## config.mk

```make
export PLATFORM = asap7
export DESIGN_NAME = icache_responder
export DESIGN_NICKNAME = d
export VERILOG_FILES = /design/src/rtl/icache_responder.sv
export SDC_FILE = /design/constraint.sdc
export NUM_CORES = 1
export LEC_CHECK = 0
export BUFFER_PORTS_ARGS = -buffer_cell BUFx2_ASAP7_75t_R
export CAP_MARGIN = 20
export CORE_MARGIN = 1
export CORE_UTILIZATION = 52
export CORNER = BC
export DETAILED_ROUTE_END_ITERATION = 7
export PLACE_DENSITY = 0.7
export SLEW_MARGIN = 20
export SYNTH_ARGS = -nofsm -noshare
export SYNTH_HDL_FRONTEND = slang
export SYNTH_SLANG_ARGS = --single-unit
```

## constraint.sdc

```tcl
# times in ps, capacitances in fF
create_clock -name CLK -period 600 [get_ports CLK]
set_input_delay 60 -clock CLK [delete_from_list [all_inputs] [get_ports CLK]]
set_output_delay 60 -clock CLK [all_outputs]
set_load 1 [all_outputs]
```

## src/rtl/icache_responder.sv

```systemverilog
// ---------------------------------------------------------------------------
// icache_responder
// Cache-side end of the datapath instruction-fetch interface. Direct-mapped,
// 2-word blocks, read-only. Resident words are returned combinationally.
// A miss triggers a two-beat block fill from the memory controller.
//
// Ports
//   CLK       in   clock, all state updates on posedge
//   nRST      in   synchronous active-low reset
//   imemREN   in   datapath fetch request
//   imemaddr  in   fetch byte address ([2] word, [2+IDXW:3] index, rest tag)
//   ihit      out  requested word valid on imemload this cycle
//   imemload  out  fetched instruction (0 when not hitting)
//   iREN      out  memory read request
//   iaddr     out  memory word address ([1:0] always 0)
//   iwait     in   memory busy; a beat is accepted when iREN=1 and iwait=0
//   iload     in   memory read data
// ---------------------------------------------------------------------------
module icache_responder #(
    parameter int SETS = 16,
    parameter int TAGW = 32 - 3 - $clog2(SETS)
) (
    input  logic        CLK,
    input  logic        nRST,
    input  logic        imemREN,
    input  logic [31:0] imemaddr,
    output logic        ihit,
    output logic [31:0] imemload,
    output logic        iREN,
    output logic [31:0] iaddr,
    input  logic        iwait,
    input  logic [31:0] iload
);

    localparam int IDXW = $clog2(SETS);

    typedef enum logic [1:0] {
        IDLE   = 2'b00,
        FETCH0 = 2'b01,
        FETCH1 = 2'b10
    } state_t;

    state_t              state_q;
    logic [SETS-1:0]     valid_q;
    logic [TAGW-1:0]     tag_q   [SETS];
    logic [31:0]         word0_q [SETS];
    logic [31:0]         word1_q [SETS];
    logic [TAGW-1:0]     miss_tag_q;
    logic [IDXW-1:0]     miss_idx_q;
    logic [31:0]         fill_buf_q;
    logic                iren_q;
    logic [31:0]         iaddr_q;

    logic [TAGW-1:0]     addr_tag_s;
    logic [IDXW-1:0]     addr_idx_s;
    logic                hit_s;
    logic                fill_we_s;
    logic                unused_s;

    assign addr_tag_s = imemaddr[31:3+IDXW];
    assign addr_idx_s = imemaddr[2+IDXW:3];
    assign unused_s   = ^imemaddr[1:0];

    // Lookups are only honoured in IDLE so a fill in flight hides the array.
    assign hit_s = (state_q == IDLE) & imemREN & valid_q[addr_idx_s]
                 & (tag_q[addr_idx_s] == addr_tag_s);

    // Final beat accepted: the whole block lands in one edge, never partially.
    assign fill_we_s = nRST & (state_q == FETCH1) & ~iwait;

    // Hit-path outputs; forced quiet while reset is held.
    always_comb begin
        ihit     = 1'b0;
        imemload = 32'h0000_0000;
        if (nRST && hit_s) begin
            ihit     = 1'b1;
            imemload = imemaddr[2] ? word1_q[addr_idx_s] : word0_q[addr_idx_s];
        end else begin
            ihit     = 1'b0;
            imemload = 32'h0000_0000;
        end
    end

    // Memory-side outputs come from registers; masked while reset is held.
    always_comb begin
        iREN  = 1'b0;
        iaddr = 32'h0000_0000;
        if (nRST) begin
            iREN  = iren_q;
            iaddr = iaddr_q;
        end else begin
            iREN  = 1'b0;
            iaddr = 32'h0000_0000;
        end
    end

    // Tag/data arrays: written only on the final fill beat, no reset needed.
    always_ff @(posedge CLK) begin
        if (fill_we_s) begin
            tag_q[miss_idx_q]   <= miss_tag_q;
            word0_q[miss_idx_q] <= fill_buf_q;
            word1_q[miss_idx_q] <= iload;
        end
    end

    // Fill FSM with registered memory request, valid bits and fill buffer.
    always_ff @(posedge CLK) begin
        if (!nRST) begin
            state_q    <= IDLE;
            valid_q    <= {SETS{1'b0}};
            miss_tag_q <= {TAGW{1'b0}};
            miss_idx_q <= {IDXW{1'b0}};
            fill_buf_q <= 32'h0000_0000;
            iren_q     <= 1'b0;
            iaddr_q    <= 32'h0000_0000;
        end else begin
            case (state_q)
                IDLE: begin
                    if (imemREN && !hit_s) begin
                        miss_tag_q <= addr_tag_s;
                        miss_idx_q <= addr_idx_s;
                        iren_q     <= 1'b1;
                        iaddr_q    <= {addr_tag_s, addr_idx_s, 3'b000};
                        state_q    <= FETCH0;
                    end
                end
                FETCH0: begin
                    if (!iwait) begin
                        fill_buf_q <= iload;
                        iaddr_q    <= {miss_tag_q, miss_idx_q, 3'b100};
                        state_q    <= FETCH1;
                    end
                end
                FETCH1: begin
                    if (!iwait) begin
                        valid_q[miss_idx_q] <= 1'b1;
                        iren_q              <= 1'b0;
                        iaddr_q             <= 32'h0000_0000;
                        state_q             <= IDLE;
                    end
                end
                default: begin
                    iren_q  <= 1'b0;
                    iaddr_q <= 32'h0000_0000;
                    state_q <= IDLE;
                end
            endcase
        end
    end

endmodule

```

==> qor.txt, run 1 <==
Core ar.: 0.002070 mm2
Fmax: 1.607 GHz
DRC errors left: 0
Top Ports: 134
Maximum vdd drop: 3.809 mV
Yosys top cell by area: DFFHQNx1
Largest stage delay, worst path: 69 ps
Clock Tree Root: BUFx16f
1st-iter DRT viols: 1894
Final Hold Vio Count: 0
Total congestion overflow: 0
Port Buf Inserts: 129
Post-route cell area: 0.001112 mm2
Skew final: 11.19 ps
Inserted Clock Buffers: 79
Final Core Density: 0.5371
Syn_area_per_cell: 0.1264 um2
GRT Overall Usage: 0.1436
First-pass GRT wire length: 40790 um
Crit path max-delay family: buffers and inverters
Worst setup EP type: output port
CP max FO: 135
Post-Syn Area: 0.001085 mm2
Total power: 9.223 mW
Final setup viols: 5
DIE AREA: 0.002273 mm2
Sequential share of the synthesized area: 0.4121
Share of cells above drive strength 1: 0.2583
Max-cap viol count: 0
RSZ-0062 raised after global routing: false
Area grow syn2layout: 2.467%
Final TNS setup: -76.96 ps
Dpl cell area: 0.001061 mm2
Most frequent cells in the layout: DFFHQNx1 (1533), NAND2x1 (1158), AND3x1 (948), AOI21x1 (781), OA211x2 (736)
Count of cell types in the netlist: 36
Core Rows: 168
N_diodes: 0
Crit Path Class: input pin to output port
Min-Delay Path Class: input pin to flop
Die Width: 47.68 um
CP required: 540 ps
Initial core utilization: 0.5241
Max transition margin: -0.1030
Commonest non-fill, non-tap cell in the layout: DFFHQNx1
Die Span Y: 47.68 um
Number of vias per cell: 9.098
Pwr dens: 8297 mW/mm2
Bufs on Longest Clock Path: 3
Slew Viols, Final: 38
CTS Sinks: 1533
Failing checks: slew limit, setup timing
GPL Wtd Cong: 0.5864
Top post-synthesis cells by area: DFFHQNx1 (41%), NAND2x1 (9.4%), AOI21x1 (8.4%), OA211x2 (7.9%), AND3x1 (7.7%)
Crit path launch type: input pin
Final WS setup: -22.18 ps
Worst Hold Path Cells: 2
Slew @ Worst Pin: 353.0 ps
Routed via count: 77970
Hpwl dp: 16380 um
Register-to-Register Path Depth: 8
Minimum clock period: 622.2 ps
Fin crit share: 1.037
CP arrival: 562 ps
Worst-Skew Late Latency: 81 ps
Routed WL: 28120 um
Post-synthesis register bit count: 1533
Crit path depth: 10
H-tree depth: 3
Largest net degree at the start of global routing: 136
Slowest-stage cell, CP: BUFx6f
CTS tree: built
Cell Chain, Critical Path: BUFx8 > BUFx6f > BUFx6f > NAND2x1 > OA211x2 > OR3x1 > AND3x1 > OR3x1 > AND3x1 > BUFx2
Leakage dissipation: 794.9 nW
Worst path buffer plus inverter count: 4
Final nets: 8152
Ys Warns: 1
Reg clk slew, reported paths: 14 ps
Synth Instances: 8581
Yosys top cell area share: 0.4121
Drt first pass iters: 5
Post-route ant nets: 0
Mean routed wirelength per cell: 3.281 um
Number of global-route vias before repair: 67440
Status: finished, violations left
registers in the layout, indices dropped and copies added (netlist names):
name / cells
valid_q: 16
miss_idx_q: 4
tag_q: 400
state_q: 1
miss_tag_q: 25
fill_buf_q: 32
iren_q: 1
word0_q: 512
word1_q: 512
iaddr_q: 30
area by class of cell:
class	count	area, um2
clock buffers	122	44.35
clock inverters	24	2.508
fillers	10210	958.2
inverters	664	29.17
multi-input cells	5460	542.6
flip-flops and latches	1533	447.0
well taps	421	12.28
tie cells	2	0.08748
repair buffers	344	33.61
worst paths after layout:
kind | from | endpoint | slack, ps
worst max register to register | state_q[0] | word1_q[3][4] | 123
worst max-delay path | imemaddr[3] | imemload[30] | -22
worst min register to register | valid_q[5] | valid_q[5] | 34
worst min-delay path | imemaddr[19] | miss_tag_q[12] | 11
cell usage after synthesis:
master,number
AOI22x1,19
AND4x1,13
AOI211x1,10
XNOR2x2,11
OR2x2,54
AO211x2,4
INVx1,664
AND5x1,6
BUFx3,17
AO33x2,12
OA22x2,1
NOR2x1,103
OA31x2,2
NAND3x1,11
DFFHQNx1,1533
NAND2x1,1170
OAI21x1,35
AO221x1,3
AO22x1,2
AOI21x1,781
OA211x2,736
AO21x1,388
AND2x2,80
BUFx6f,4
OR4x1,24
TIELOx1,1
AO32x1,4
NOR3x1,14
BUFx4f,1
AND2x4,1
AND3x1,952
BUFx2,901
OA33x2,13
OA21x2,672
OR3x1,337
OR5x1,2
cells by family (layout without fill, tap and decap cells):
logic type      count (synthesis)  count (layout)  share of synthesized area
simple gates                 2767            2767                     0.2256
flops                        1533            1533                     0.4121
compound gates               2682            2682                     0.2714
buf+inv                      1587            1154                    0.08933
other cells                     1               2                 0.00004032
xor+xnor                       11              11                   0.001626
layer usage:
metal | track usage | wire [um]
M7 | 0 | 0
M6 | 0 | 6
M5 | 0.02068 | 574
M4 | 0.02757 | 3403
M3 | 0.3000 | 13850
M2 | 0.3484 | 10280
per-stage QoR:
stage | instances | hold WS (ps) | setup WS, ps
global route | 8570 | 5.588 | 38.00
global placement | 8388 | 34.26 | 71.42
finish | 8570 | 11.16 | -22.18
CTS | 8564 | 0.2827 | 59.33
detailed placement | 8388 | 34.34 | 72.33
floorplan | 8582 | 33.26 | 205.0
what timing repair did:
item	in CTS	in global routing
hold buffers	30	0
setup buffers	0	0
endpoints found under the hold margin	67	0
gates resized for setup	0	0
power by group:
part	internal, mW	switching [mW]	leakage, nW	total, mW
registers	4.22	0.188	210	4.40
logic	0.553	0.587	537	1.14
clock network	2.23	1.45	47.3	3.68
total	7.00	2.22	795	9.22
Power figures use the tool's default switching activity.
==> run 2: changes to the inputs <==
--- a/config.mk
+++ b/config.mk
@@ -5,11 +5,13 @@
 export SDC_FILE = /design/constraint.sdc
 export NUM_CORES = 1
 export LEC_CHECK = 0
+export ABC_CLOCK_PERIOD_IN_PS = 600
 export BUFFER_PORTS_ARGS = -buffer_cell BUFx2_ASAP7_75t_R
 export CAP_MARGIN = 20
 export CORE_MARGIN = 1
 export CORE_UTILIZATION = 52
 export CORNER = BC
+export CTS_BUF_LIST = BUFx4_ASAP7_75t_R
 export DETAILED_ROUTE_END_ITERATION = 7
 export PLACE_DENSITY = 0.7
 export SLEW_MARGIN = 20
==> run 2 against run 1 <==
The run still ends with slew limit, setup timing unresolved. Global-route usage increased by 0.30 points. Core utilization increased by 0.41 points. Clock power decreased by 19%. Power shrank 7.1%. First-iteration DRC count rose by 4.0%. Final area up 0.76%. Die area did not move. Setup slack improved by 17 ps. Non-clock buffer count grew 186. Largest cell class unchanged. Highest routed layer is now M5.
==> qor.txt, run 2 (synthesis gave the netlist of run 1 again) <==
Largest net degree at the start of global routing: 136
Reg2reg start: state_q[0]
Skew final: 10.46 ps
Number of vias per cell: 8.898
Total congestion overflow: 0
Bufs on Longest Clock Path: 4
Port Buf Inserts: 129
Minimum clock period: 605.3 ps
Mean routed wirelength per cell: 3.168 um
Pwr dens: 7648 mW/mm2
GPL Wtd Cong: 0.5864
Max transition margin: -0.01165
Most frequent cells in the layout: DFFHQNx1 (1533), NAND2x1 (1158), AND3x1 (948), AOI21x1 (781), OA211x2 (736)
Die Span Y: 47.68 um
Post-CTS sizing: 0
Power Internal: 6.345 mW
Clock share of power: 0.348
Fin crit share: 1.009
P_sw: 2.221 mW
Core ar.: 0.002070 mm2
Commonest non-fill, non-tap cell in the layout: DFFHQNx1
Number of global-route vias before repair: 69880
Routed WL: 28620 um
Area grow syn2layout: 3.244%
Reg2reg setup slack: 106 ps
Final setup viols: 2
H-tree depth: 5
Register-to-Register Path Depth: 9
Slew @ Worst Pin: 323.7 ps
Post-route ant nets: 0
Final WS setup: -5.277 ps
Worst setup EP type: output port
CP arrival: 545 ps
CTS tree: built
Initial core utilization: 0.5241
Max-cap viol count: 0
Status: finished, violations left
Switch share: 0.2593
CP Capture Point: imemload[30]
GRT Overall Usage: 0.1466
First-pass GRT wire length: 41610 um
DRC errors left: 0
Top Ports: 134
Hpwl dp: 16380 um
Final nets: 8542
Final Hold Vio Count: 0
Crit Path Class: input pin to output port
N_diodes: 0
Drt first pass iters: 4
Clock Tree Root: BUFx4
Setup crit start: imemaddr[3]
Worst-Skew Late Latency: 117 ps
Routed via count: 80390
Slew Viols, Final: 13
Min-Delay Path Class: input pin to flop
Combinational share of power: 0.137
RSZ-0062 raised after global routing: false
DIE AREA: 0.002273 mm2
Crit path launch type: input pin
Reg clk slew, reported paths: 13 ps
Sequential share of power: 0.515
Reg2reg end: word1_q[3][5]
1st-iter DRT viols: 1969
Leakage dissipation: 787.6 nW
Biggest regs: word0_q (512), word1_q (512), tag_q (400)
Maximum vdd drop: 2.435 mV
CTS Sinks: 1533
Die Width: 47.68 um
Total power: 8.567 mW
Final Core Density: 0.5411
CP required: 540 ps
Core Rows: 168
Fmax: 1.652 GHz
CP max FO: 135
Inserted Clock Buffers: 283
Failing checks: slew limit, setup timing
Share of cells above drive strength 1: 0.2983
## run 2: cell count changes in the layout (fill, tap and decap cells not counted), moves of 12 or more
cell and delta:
BUFx4 +388, INVx2 +34, BUFx24 -84, BUFx2 +182, BUFx4f -12, BUFx12 -13
## run 2: how the worst min path moves through the flow
stage / startpoint / endpoint / depth (start not counted)
3_3_place_gp: valid_q[5] / valid_q[5] / 1
5_1_grt: imemaddr[30] / miss_tag_q[23] / 5
6_report: iload[27] / word1_q[4][27] / 4
4_1_cts: imemaddr[30] / miss_tag_q[23] / 5
2_1_floorplan: valid_q[5] / valid_q[5] / 1
3_5_place_dp: valid_q[5] / valid_q[5] / 1
## run 2: routing by layer
| metal | part of all wire | wire [um] | up-vias | GRT usage |
|---|---|---|---|---|
| M7 | 0 | 0 | - | 0 |
| M6 | 0 | 0 | 0 | 0 |
| M3 | 0.49 | 13900 | 6183 | 0.3015 |
| M1 | - | - | 29030 | - |
| M4 | 0.13 | 3829 | 642 | 0.03402 |
| M5 | 0.026 | 753 | 0 | 0.02851 |
| M2 | 0.35 | 10140 | 44530 | 0.3494 |
## run 2: through the flow
step	hold slack (ps)	instances	TNS, ps	worst slack (ps)	area (um2)
CTS	0.03844	9027	0	20.32	1118
finish	12.93	9034	-5.763	-5.277	1120
global placement	34.26	8388	0	71.42	1061
floorplan	33.26	8582	0	205.0	1085
detailed placement	34.34	8388	0	72.33	1061
global route	0.6947	9034	0	2.464	1120
## run 2: power by group through the flow
stage                     clock, mW  sequential [mW]  combinational [mW]
after floorplan                   0             4.47                1.05
after global placement            0             4.54                1.10
after detailed placement          0             4.54                1.11
after CTS                      2.98             4.41                1.15
after global routing           3.12             4.42                1.21
final                          2.98             4.41                1.17
## run 2: layout make-up
class	instances	area, um2
timing repair buffer	530	47.17
tap	421	12.28
multi-input combinational	5460	542.6
tie	2	0.08748
clock inverter	36	2.129
clock buffer	388	39.60
fill	10570	949.7
sequential	1533	447.0
inverter	664	29.17
## run 2: timing repair
item                      CTS  global route
hold buffers              215             1
setup buffers               0             0
hold endpoints to repair  577             1
## run 2: worst max-delay path: stages
cell and delay, ps:
BUFx8 27, BUFx6f 36, BUFx6f 67, NAND2x1 45, OA211x2 25, OR3x1 14, AND3x1 22, OR3x1 17
AND3x1 29, BUFx2 19
